$ cat src/rtl/pipe_hazard_ctrl.sv
// Hazard and forwarding controller for the 5-stage RV32I pipeline.
//
// Tracks the destination register of every in-flight instruction (EX, MEM, WB, RET).
// Drives the rs1/rs2 forwarding mux selects. Generates the PC/IF-ID hold (stall),
// inserts load-use bubbles and sequences the flush that follows a branch mispredict.
// All datapath muxes live outside this block.
//
// Ports:
//   clk            in   clock, rising edge
//   rst            in   synchronous reset, active-high
//   id_valid       in   ID holds a real instruction
//   id_rs1/id_rs2  in   source register indices of the ID instruction
//   id_use_rs1/2   in   ID instruction actually reads rs1/rs2
//   id_rd          in   destination register index of the ID instruction
//   id_regwen      in   ID instruction writes rd
//   id_is_load     in   ID instruction is a load
//   ex_mispredict  in   EX resolved a branch/jump against the prediction
//   mem_wait       in   data memory not ready, freezes the whole pipeline
//   fwd_sel_rs1/2  out  forward select for the instruction in EX:
//                       00 regfile, 01 EX/MEM ALU, 10 MEM/WB writeback, 11 RET register
//   stall          out  hold PC and the IF/ID register
//   bubble         out  load a NOP into the ID/EX register
//   flush_if_id    out  invalidate the IF/ID register
//   flush_id_ex    out  invalidate the ID/EX register

module pipe_hazard_ctrl #(
    parameter int unsigned FLUSH_CYCLES = 1,  // 1..7
    parameter int unsigned XLEN_REG     = 5
) (
    input  logic                clk,
    input  logic                rst,
    input  logic                id_valid,
    input  logic [XLEN_REG-1:0] id_rs1,
    input  logic [XLEN_REG-1:0] id_rs2,
    input  logic                id_use_rs1,
    input  logic                id_use_rs2,
    input  logic [XLEN_REG-1:0] id_rd,
    input  logic                id_regwen,
    input  logic                id_is_load,
    input  logic                ex_mispredict,
    input  logic                mem_wait,
    output logic [1:0]          fwd_sel_rs1,
    output logic [1:0]          fwd_sel_rs2,
    output logic                stall,
    output logic                bubble,
    output logic                flush_if_id,
    output logic                flush_id_ex
);

    typedef enum logic [1:0] {StRun, StStall, StFlush} state_e;

    typedef struct packed {
        logic                valid;
        logic [XLEN_REG-1:0] rd;
        logic                regwen;
        logic                is_load;
    } trk_t;

    localparam logic [2:0] FlushLoad = 3'(FLUSH_CYCLES - 1);

    state_e     state_q, state_d;
    logic [2:0] cnt_q, cnt_d;
    trk_t       ex_q, mem_q, wb_q, ret_q;
    trk_t       ex_d;
    logic [1:0] sel1_q, sel2_q, sel1_d, sel2_d;
    logic       advance;
    logic       take_id;
    logic       load_use;
    logic       flush;

    // Stage t produces the value of rs for the consumer.
    function automatic logic hit(input trk_t t, input logic [XLEN_REG-1:0] rs,
                                 input logic use_rs);
        return use_rs && t.valid && t.regwen && (t.rd != '0) && (t.rd == rs);
    endfunction

    // Youngest producer wins: current EX becomes MEM (01), MEM becomes WB (10), WB becomes RET (11).
    function automatic logic [1:0] pick(input trk_t ex, input trk_t mem, input trk_t wb,
                                        input logic [XLEN_REG-1:0] rs, input logic use_rs);
        if (hit(ex, rs, use_rs)) begin
            return 2'b01;
        end else if (hit(mem, rs, use_rs)) begin
            return 2'b10;
        end else if (hit(wb, rs, use_rs)) begin
            return 2'b11;
        end
        return 2'b00;
    endfunction

    always_comb begin
        load_use = (state_q == StRun) && id_valid && ex_q.is_load &&
                   (hit(ex_q, id_rs1, id_use_rs1) || hit(ex_q, id_rs2, id_use_rs2));

        stall   = 1'b0;
        bubble  = 1'b0;
        flush   = 1'b0;
        advance = 1'b0;
        state_d = state_q;
        cnt_d   = cnt_q;

        if (rst) begin
            // Outputs stay quiet; the registers are cleared in the state process.
        end else if (mem_wait) begin
            stall = 1'b1;
        end else begin
            advance = 1'b1;
            if (ex_mispredict) begin
                flush = 1'b1;
                cnt_d = FlushLoad;
                // The mispredict cycle itself is the first flush cycle, so a single-cycle
                // flush never needs the FLUSH state.
                state_d = (FLUSH_CYCLES > 1) ? StFlush : StRun;
            end else if (state_q == StFlush) begin
                flush = 1'b1;
                if (cnt_q <= 3'd1) begin
                    cnt_d   = 3'd0;
                    state_d = StRun;
                end else begin
                    cnt_d = cnt_q - 3'd1;
                end
            end else if (load_use) begin
                stall   = 1'b1;
                bubble  = 1'b1;
                state_d = StStall;
            end else begin
                state_d = StRun;
            end
        end

        take_id = id_valid && !flush && !bubble;

        ex_d = '0;
        sel1_d = 2'b00;
        sel2_d = 2'b00;
        if (take_id) begin
            ex_d.valid   = 1'b1;
            ex_d.rd      = id_rd;
            ex_d.regwen  = id_regwen;
            ex_d.is_load = id_is_load;
            sel1_d = pick(ex_q, mem_q, wb_q, id_rs1, id_use_rs1);
            sel2_d = pick(ex_q, mem_q, wb_q, id_rs2, id_use_rs2);
        end
    end

    always_ff @(posedge clk) begin
        if (rst) begin
            state_q <= StRun;
            cnt_q   <= 3'd0;
            ex_q    <= '0;
            mem_q   <= '0;
            wb_q    <= '0;
            ret_q   <= '0;
            sel1_q  <= 2'b00;
            sel2_q  <= 2'b00;
        end else if (advance) begin
            state_q <= state_d;
            cnt_q   <= cnt_d;
            ex_q    <= ex_d;
            mem_q   <= ex_q;
            wb_q    <= mem_q;
            ret_q   <= wb_q;
            sel1_q  <= sel1_d;
            sel2_q  <= sel2_d;
        end
    end

    assign fwd_sel_rs1 = sel1_q;
    assign fwd_sel_rs2 = sel2_q;
    assign flush_if_id = flush;
    assign flush_id_ex = flush;

endmodule

$ cat config.mk
export PLATFORM = asap7
export DESIGN_NAME = pipe_hazard_ctrl
export DESIGN_NICKNAME = d
export VERILOG_FILES = /design/src/rtl/pipe_hazard_ctrl.sv
export SDC_FILE = /design/constraint.sdc
export NUM_CORES = 1
export LEC_CHECK = 0
export BUFFER_PORTS_ARGS = -buffer_cell BUFx2_ASAP7_75t_R
export CAP_MARGIN = 20
export CORE_MARGIN = 0.75
export CORE_UTILIZATION = 40
export CORNER = TC
export CTS_CLUSTER_SIZE = 8
export DETAILED_ROUTE_END_ITERATION = 10
export PLACE_DENSITY = 0.68
export SLEW_MARGIN = 20
export SYNTH_ARGS = -nofsm -noshare
export SYNTH_HDL_FRONTEND = slang
export SYNTH_SLANG_ARGS = --single-unit
$ cat constraint.sdc
# times in ps, capacitances in fF
create_clock -name clk -period 260 [get_ports clk]
set_input_delay 13 -clock clk [delete_from_list [all_inputs] [get_ports clk]]
set_output_delay 13 -clock clk [all_outputs]
set_load 2 [all_outputs]
==> reports/metrics.cfg, run 1 <==
[status]
outcome = finished, violations left
violations = negative setup slack

[worst_setup_path]
worstPathRequired_ps = 247
rr_startpoint = ex_q[4]$_SDFFE_PP0P_
cp-start-kind = flop
cp.arrival_ps = 319
reg2reg_to = ex_q[5]$_SDFFE_PP0P_
path_class = reg2out
setup.worst_path.end_class = output pin
cp_cell_sequence = XNOR2x2, OR4x1, OR3x1, AO21x2, BUFx3, AOI21x1, BUFx3
reg2reg_depth = 6
cpMostUsedCell = BUFx3
max_stage_delay_ps = 76
rrSetupSlack_ps = -30
worstPathMaxFanout = 4
critPathTopFamily = flip-flops
critical_path_buf_inv_count = 2
slowest_stage = DFFHQNx1

[final_layout]
diodes = 0
area_delta_synth_final_pct = 24.8
n_fill_cell = 313
final-seq-area_um2 = 7.87
drive_above_1_share = 0.520
post-route-util = 0.522
final_net_count = 252
multi_input_area_um2 = 12.9

[yosys]
synthTopCellsByArea = DFFHQNx1, XNOR2x2, XOR2x2
syn_avg_cell_area_um2 = 0.133
synth_cells = 172
yosys.area.top_type = DFFHQNx1
syn_area_um2 = 22.9
synth-seq-cells = 27
synth_nets = 196
synth.distinct_cells = 25
yosysSeqAreaShare = 0.344
yosys_warnings = 1
netlist.area_leader.share = 0.344

[cts]
clkLatencyLatePin_ps = 51
root_buffer = BUFx2
h-tree-depth = 1
path_clk_slew_ps = 45
cts_inserted_buffers = 3
clock-sinks = 27
clockBufferDepth = 2
cts_tree = done

[global_routing]
grt_pass1_wl_um = 709
gr-total-overflow = 0
track_usage = 0.0701
grt_max_degree = 44
grt_pass1_vias = 1620

[drt]
ant_nets = 0
dr.first_iter.drc_count = 42
post_drt_wl_per_cell_um = 1.56
drc = 0
dr.pass1.iters = 3
viasPerCell = 6.10
vias = 1714
wl_um = 439

[min_path]
whs_endpoint = state_q[0]$_SDFFE_PP0P_
min-delay-start = rst
hp-class = in2reg
hold_depth = 4

[sta]
fmaxAchievable_mhz = 3010
relSlewSlack = 0.697
slew_violations = 0
rsz0062_at_grt = true
fin_worst_skew_ps = 4.95
hold_viol_final = 0
post-route-period-util = 1.28
setup_ws_ps = -72.5
min_period_ps = 332
tightest_slew_ps = 96.9
setup_viol = 15

[floorplanning]
dieArea_um2 = 82.2
io_pins = 32
coreArea_um2 = 54.7
rows = 27
die-height_um = 9.06
die_w_um = 9.06
start_util = 0.418

[placement]
hpwl_um = 350
portBuffers = 31
post-place-ws_ps = -23.6
place_congestion = 0.537

[pwr]
p_per_area_nw_per_um2 = 8420
peakVddDrop_uv = 2440
finalPower_uw = 241
total_leakage_power_uw = 0.0245

[flow_run]
maxCapViolations = 0

worst max-delay path by stage:
stage               cells after the start                 start              endpoint  slack [ps]
floorplan                               7  ex_q[5]$_SDFFE_PP0P_  ex_q[0]$_SDFFE_PP0P_         -25
global placement                        6  ex_q[5]$_SDFFE_PP0P_  ex_q[5]$_SDFFE_PP0P_         -20
detailed placement                      6  ex_q[5]$_SDFFE_PP0P_  ex_q[6]$_SDFFE_PP0P_         -24
CTS                                     7  ex_q[5]$_SDFFE_PP0P_                 stall         -75
global route                            7  ex_q[5]$_SDFFE_PP0P_                 stall         -83
finish                                  7  ex_q[5]$_SDFFE_PP0P_                 stall         -72
cell families after synthesis:
logic type | after synthesis | share of synthesized area
DFF | 27 | 0.344
buffers and inverters | 38 | 0.0917
xor gates and xnor gates | 30 | 0.213
and+or+nand+nor | 42 | 0.175
AOI/OAI and AO/OA | 35 | 0.177
report_power, final:
part	switching, uW	leakage (uW)	total, uW	internal [uW]
logic	22.0	0.0182	56.9	34.9
clock network	36.1	0.000273	51.9	15.8
registers	5.34	0.00601	132	127
total	63.4	0.0245	241	177
what timing repair did:
item                                    4_1_cts  5_1_grt
hold buffers                                 16        0
endpoints found under the setup margin       15       15
gates resized for setup                       2        0
pin swaps                                     5        3
hold endpoints to repair                      8        0
setup buffers                                 1        0
per-layer routing:
metal	GRT usage	routed length (um)
M7	0	0
M6	0	0
M5	0.0260	22
M4	0.0171	33
M3	0.127	190
M2	0.172	192
synthesized netlist by cell type, drive strengths merged:
| cell | instances |
|---|---|
| INV | 29 |
| DFFHQN | 27 |
| XNOR2 | 19 |
| NAND2 | 16 |
| OA211 | 15 |
| XOR2 | 11 |
| AO32 | 9 |
| BUF | 9 |
| OR4 | 9 |
| AND4 | 5 |
| OA21 | 5 |
| OR3 | 4 |
| AND2 | 3 |
| AND5 | 2 |
| AO22 | 2 |
| NOR2 | 2 |
| OAI21 | 2 |
| AO21 | 1 |
| AOI21 | 1 |
| OR5 | 1 |
worst reg2reg max path, stage by stage, from the launching register on:
cell and delay [ps]:
DFFHQNx1 76, AND5x1 46, OR3x1 23, OR4x1 23, AO21x2 24, AND4x2 51
AO32x1 36
registers in the layout (all words and copies together), names as in the netlist:
| name | cells |
|---|---|
| ex_q | 8 |
| state_q | 1 |
| mem_q | 7 |
| fwd_sel_rs1 | 2 |
| wb_q | 7 |
| fwd_sel_rs2 | 2 |
stage by stage:
stage / instance area [um2] / TNS (ps) / cells / hold WS (ps)
2_1_floorplan: 22.9 / -252 / 172 / 10.2
3_3_place_gp: 27.0 / -256 / 260 / 36.9
3_5_place_dp: 27.0 / -300 / 260 / 35.9
4_1_cts: 28.6 / -460 / 281 / 1.40
5_1_grt: 28.6 / -605 / 281 / 2.17
6_report: 28.6 / -479 / 281 / 3.39
layout by cell type, fill, tap and decap left out, types with 2 or more instances in the layout:
cell type	synthesis	final
BUFx2	7	49
OR4x1	8	8
OAI21x1	2	2
XNOR2x2	15	15
OR3x1	4	4
DFFHQNx1	27	27
XNOR2x1	4	4
NOR2x1	2	2
NAND2x1	16	16
INVx1	29	29
AO32x1	9	9
BUFx3	0	14
OA211x2	15	15
AO22x2	2	2
OA21x2	5	5
XOR2x2	11	11
AND4x1	4	4
AND2x2	3	3
AND5x1	2	2
final cells by class:
cell class / instances / area share
multi-input cells: 107 / 0.452
flip-flops and latches: 27 / 0.276
clock buffers: 4 / 0.0102
repair buffers: 60 / 0.163
inverters: 29 / 0.0444
well taps: 54 / 0.0551
Power figures use the tool's default switching activity.
==> run 2, diff against run 1 <==
Settings changed: PLACE_DENSITY 0.68 to 0.66.
Clock period 260 ps to 385 ps, I/O delays scaled along.
==> run 2 against run 1 <==
Compared with the run above:
- the flow now finishes without violations
- final cell count down 4.3%
- clock skew up 0.67 ps
- sequential power down 32%
- non-clock buffer count down 12
- global-route usage up 0.17 points
- register-to-register slack better by 120 ps
- setup slack better by 120 ps
- routed wire length up 1.1%
- die area unchanged
- utilization down 2.1 points
- critical path depth unchanged
- critical endpoint is now bubble
==> reports/metrics.cfg, run 2 (synthesis gave the netlist of run 1 again) <==
[sta]
setup_viol = 0  ; was 15
tightest_slew_ps = 150  ; was 96.9 ps
post-route-period-util = 0.883
slew_violations = 0  ; unchanged
hold_viol_final = 0  ; unchanged
relSlewSlack = 0.532  ; was 0.697
fin_hold_ws_ps = 9.68  ; was 3.39 ps
rsz0062_at_grt = false  ; was true
min_period_ps = 340
finalSetupTns_ps = 0  ; was -479 ps
fin_worst_skew_ps = 5.62  ; was 4.95 ps
fmaxAchievable_mhz = 2940

[floorplanning]
coreArea_um2 = 54.7  ; unchanged
die-height_um = 9.06  ; unchanged
start_util = 0.418  ; unchanged
die_w_um = 9.06  ; unchanged
rows = 27  ; unchanged
dieArea_um2 = 82.2  ; unchanged
io_pins = 32  ; unchanged

[cts]
clockBufferDepth = 2  ; unchanged
cts_tree = done  ; unchanged
cts_setup_buffers = 0  ; was 1
cts_inserted_buffers = 3  ; unchanged
clock-sinks = 27  ; unchanged
cts_resized = 0  ; was 2
path_clk_slew_ps = 46  ; was 45 ps
h-tree-depth = 1  ; unchanged
clkLatencyLatePin_ps = 52  ; was 51 ps
root_buffer = BUFx2  ; unchanged
hold_buffers = 16  ; unchanged

[worst_setup_path]
reg2reg_depth = 6  ; unchanged
reg2reg_to = ex_q[4]$_SDFFE_PP0P_  ; was ex_q[5]$_SDFFE_PP0P_
critPathTopFamily = simple AND/OR/NAND/NOR gates  ; was flip-flops
cp.arrival_ps = 321  ; was 319 ps
rrSetupSlack_ps = 87  ; was -30 ps
cp_cell_sequence = XNOR2x1, OR4x1, OR3x1, OA21x2, OR5x1, INVx1, BUFx2  ; was XNOR2x2, OR4x1, OR3x1, AO21x2, BUFx3, AOI21x1, BUFx3
worstPathRequired_ps = 366  ; was 247 ps
slowest_stage = DFFHQNx1  ; unchanged
max_stage_delay_ps = 75  ; was 76 ps
critical_path_buf_inv_count = 2  ; unchanged
startpoint = ex_q[6]$_SDFFE_PP0P_  ; was ex_q[5]$_SDFFE_PP0P_
setup.worst_path.end_class = output pin  ; unchanged
cp-start-kind = flop  ; unchanged
worstPathMaxFanout = 4  ; unchanged
path_class = reg2out  ; unchanged
crit_cells = 7  ; unchanged
rr_startpoint = ex_q[4]$_SDFFE_PP0P_  ; unchanged

[drt]
wl_um = 444  ; was 439 um
post_drt_wl_per_cell_um = 1.65  ; was 1.56 um
dr.first_iter.drc_count = 28  ; was 42
dr.pass1.iters = 3  ; unchanged
viasPerCell = 6.34  ; was 6.10
drc = 0  ; unchanged
ant_nets = 0  ; unchanged
vias = 1705  ; was 1714

[placement]
placed_cell_area_um2 = 26.0  ; was 27.0 um2
hpwl_um = 353  ; was 350 um
portBuffers = 31  ; unchanged
place_congestion = 0.570  ; was 0.537

[pwr]
peakVddDrop_uv = 1650  ; was 2440 uV
total_leakage_power_uw = 0.0222  ; was 0.0245 uW
power.switching_uw = 42.8  ; was 63.4 uW
power_frac_comb = 0.225  ; was 0.236
clockPowerShare = 0.219  ; was 0.215
internal_power_uw = 118  ; was 177 uW
p_per_area_nw_per_um2 = 5870  ; was 8420 nW/um2
switching_share = 0.266  ; was 0.263
power_frac_seq = 0.556  ; was 0.548

[final_layout]
multi_input_area_um2 = 12.9  ; unchanged
reg_top3 = ex_q (8), mem_q (7), wb_q (7)  ; unchanged
regMostFlops = ex_q  ; unchanged
drive_above_1_share = 0.493  ; was 0.520
largest_reg_flops = 8  ; unchanged
final-seq-area_um2 = 7.87  ; unchanged
n_fill_cell = 301  ; was 313
design_area_um2 = 27.4  ; was 28.6 um2
diodes = 0  ; unchanged
post-route-util = 0.501  ; was 0.522
area_delta_synth_final_pct = 19.9  ; was 24.8%
final_net_count = 240  ; was 252
mostFrequentLayoutCells = BUFx2, INVx1, DFFHQNx1  ; unchanged
final_common_cell = BUFx2  ; unchanged

[global_routing]
grt_pass1_vias = 1599  ; was 1620
track_usage = 0.0717  ; was 0.0701
grt_max_degree = 28  ; was 44
grt_pass1_wl_um = 725  ; was 709 um
gr-total-overflow = 0  ; unchanged

[flow_run]
maxCapViolations = 0  ; unchanged

[min_path]
hold_depth = 4  ; unchanged
whs_endpoint = state_q[0]$_SDFFE_PP0P_  ; unchanged
min-delay-start = rst  ; unchanged
hp-class = in2reg  ; unchanged

[status]
outcome = complete, no violations  ; was finished, violations left

run 2: cell count changes in the layout (fill, tap and decap cells not counted), sizes merged:
cell	change
BUF	-12
run 2: worst max path at each step:
| stage | endpoint |
|---|---|
| floorplan | ex_q[0]$_SDFFE_PP0P_ |
| global placement | ex_q[5]$_SDFFE_PP0P_ |
| detailed placement | fwd_sel_rs2[0]$_SDFFE_PP0P_ |
| CTS | bubble |
| global route | bubble |
| finish | bubble |
run 2: power by group through the flow:
stage	logic (uW)	clock network, uW	registers (uW)
floorplan	26.2	0	92.7
global placement	33.5	0	93.3
detailed placement	33.5	0	93.3
CTS	36.3	36.2	89.5
global route	38.0	38.2	89.8
finish	36.2	35.2	89.5
run 2: through the flow:
| stage | total power (uW) | instances | setup slack (ps) |
|---|---|---|---|
| after floorplan | 119 | 172 | 98.5 |
| after global placement | 127 | 249 | 91.1 |
| after detailed placement | 127 | 249 | 86.8 |
| after CTS | 162 | 269 | 43.7 |
| after global routing | 166 | 269 | 33.5 |
| final | 161 | 269 | 45.2 |
run 2: area by class of cell:
cell class                 instances  share of cell area
tap                               54              0.0574
inverter                          29              0.0462
sequential                        27               0.287
timing repair buffer              48               0.128
multi-input combinational        107               0.471
clock buffer                       4              0.0106
run 2: worst register-to-register path, stage by stage (launching register included):
cell,delay (ps)
DFFHQNx1,75
AND5x1,46
OR3x1,23
OR3x1,28
AO21x2,30
AND4x2,53
AO32x1,35
run 2: per-layer routing:
layer / global-route usage / routed length [um]
M6: 0 / 0
M5: 0.0157 / 17
M3: 0.135 / 196
M2: 0.176 / 189
M7: 0 / 0
M4: 0.0223 / 40
==> run 3, diff against run 2 <==
Settings changed: CORE_ASPECT_RATIO set to 0.9, MAX_ROUTING_LAYER set to M5.
==> run 3 against run 2 <==
Compared with the run above:
- sequential cell count stayed put
- register-to-register slack about the same
- critical path type unchanged
- highest routed layer unchanged
- setup slack got worse by 0.48 ps
- critical endpoint unchanged
- fmax decreased by 0.14%
==> reports/metrics.cfg, run 3 (synthesis gave the netlist of run 1 again) <==
[worst_setup_path]
path_class = reg2out  ; unchanged
cp-start-kind = flop  ; unchanged
reg2reg_depth = 6  ; unchanged
setup.worst_path.end_class = output pin  ; unchanged
worstPathRequired_ps = 366  ; about the same
cp.arrival_ps = 321  ; about the same
worstPathMaxFanout = 4  ; unchanged
rrSetupSlack_ps = 86  ; was 87 ps

[sta]
hold_viol_final = 0  ; unchanged
post-route-period-util = 0.884  ; was 0.883
relSlewSlack = 0.569  ; was 0.532
slew_violations = 0  ; unchanged
fin_worst_skew_ps = 5.01  ; was 5.62 ps
tightest_slew_ps = 138  ; was 150 ps
rsz0062_at_grt = false  ; unchanged
setup_viol = 0  ; unchanged
min_period_ps = 340  ; about the same
finalSetupTns_ps = 0  ; unchanged
fmaxAchievable_mhz = 2940  ; about the same

[final_layout]
final_net_count = 240  ; unchanged
final_common_cell = BUFx2  ; unchanged
largest_reg_flops = 8  ; unchanged
reg_top3 = ex_q (8), mem_q (7), wb_q (7)  ; unchanged
finalNonFillerCells = 267  ; was 269
design_area_um2 = 27.5  ; was 27.4 um2
regMostFlops = ex_q  ; unchanged
area_delta_synth_final_pct = 20.2  ; was 19.9%
drive_above_1_share = 0.493  ; unchanged
diodes = 0  ; unchanged
mostFrequentLayoutCells = BUFx2, INVx1, DFFHQNx1  ; unchanged

[pwr]
total_leakage_power_uw = 0.0225  ; was 0.0222 uW
p_per_area_nw_per_um2 = 6160  ; was 5870 nW/um2
peakVddDrop_uv = 1530  ; was 1650 uV
finalPower_uw = 170  ; was 161 uW

[drt]
drc = 0  ; unchanged
ant_nets = 0  ; unchanged
wl_um = 429  ; was 444 um
viasPerCell = 5.96  ; was 6.34
dr.pass1.iters = 3  ; unchanged
post_drt_wl_per_cell_um = 1.61  ; was 1.65 um
vias = 1590  ; was 1705
dr.first_iter.drc_count = 32  ; was 28

[floorplanning]
die-height_um = 8.68  ; was 9.06 um
dieArea_um2 = 82.2  ; about the same
rows = 26  ; was 27
start_util = 0.411  ; was 0.418
io_pins = 32  ; unchanged
die_w_um = 9.47  ; was 9.06 um
coreArea_um2 = 55.7  ; was 54.7 um2

[cts]
h-tree-depth = 1  ; unchanged
clock-sinks = 27  ; unchanged
path_clk_slew_ps = 45  ; was 46 ps
cts_resized = 0  ; unchanged
clkLatencyLatePin_ps = 52  ; about the same
cts_tree = done  ; unchanged
root_buffer = BUFx2  ; unchanged
cts_inserted_buffers = 3  ; unchanged
cts_setup_buffers = 0  ; unchanged
clockBufferDepth = 2  ; unchanged

[min_path]
hp-class = in2reg  ; unchanged
hold_depth = 3  ; was 4

[placement]
placed_cell_area_um2 = 25.9  ; was 26.0 um2
place_congestion = 0.637  ; was 0.570
hpwl_um = 345  ; was 353 um
placed_cells = 247  ; was 249
portBuffers = 31  ; unchanged

[status]
outcome = complete, no violations  ; unchanged

[global_routing]
track_usage = 0.0898  ; was 0.0717
grt_max_degree = 26  ; was 28
grt_pass1_wl_um = 706  ; was 725 um
gr-total-overflow = 0  ; unchanged
grt_pass1_vias = 1557  ; was 1599

[flow_run]
maxCapViolations = 0  ; unchanged

## run 3: cell count changes in the layout (fill, tap and decap cells not counted)
cell	change
BUFx10	+1
BUFx2	-1
## run 3: critical path: stages, from the launching register on
cell and delay (ps):
DFFHQNx1 75, XNOR2x1 29, OR4x1 41, OR3x1 30
OA21x2 17, OR5x1 45, INVx1 10, BUFx2 21
## run 3: path summary, 6_finish.rpt
| check | start | end |
|---|---|---|
| setup / recovery | ex_q[6]$_SDFFE_PP0P_ | bubble |
| hold / removal | id_valid | fwd_sel_rs1[0]$_SDFFE_PP0P_ |
| setup reg to reg | ex_q[4]$_SDFFE_PP0P_ | ex_q[6]$_SDFFE_PP0P_ |
| hold reg to reg | fwd_sel_rs1[0]$_SDFFE_PP0P_ | fwd_sel_rs1[0]$_SDFFE_PP0P_ |
## run 3: routing by layer
layer / up-vias / global-route usage / wire (um)
M1: 667 / - / -
M2: 826 / 0.156 / 186
M3: 71 / 0.133 / 195
M4: 26 / 0.0186 / 27
M5: 0 / 0.0296 / 19
M6: 0 / - / 0
M7: - / - / 0
## run 3: power breakdown
part	internal, uW	leakage, uW	switching [uW]
clock	19.0	0.000512	25.0
combinational	21.9	0.0159	14.2
sequential	85.6	0.00601	3.93
## run 3: cell type report
class                   count  area, um2
multi-input cells         107       12.9
inverters                  29       1.27
well taps                  52       1.52
flip-flops and latches     27       7.87
repair buffers             48       3.51
fillers                   292       28.2
clock buffers               4      0.423
## run 3: metrics by stage
stage / utilization / worst slack, ps / hold WS (ps)
after floorplan: - / 98.5 / 16.4
after global placement: 0.465 / 90.7 / 43.2
after detailed placement: 0.465 / 87.1 / 42.7
after CTS: 0.494 / 41.2 / 6.73
after global routing: 0.494 / 32.6 / 5.83
final: 0.494 / 44.7 / 9.20
## run 3: what timing repair did
action,4_1_cts,5_1_grt
setup endpoints to repair,0,0
endpoints found under the hold margin,8,0
hold buffers,16,0
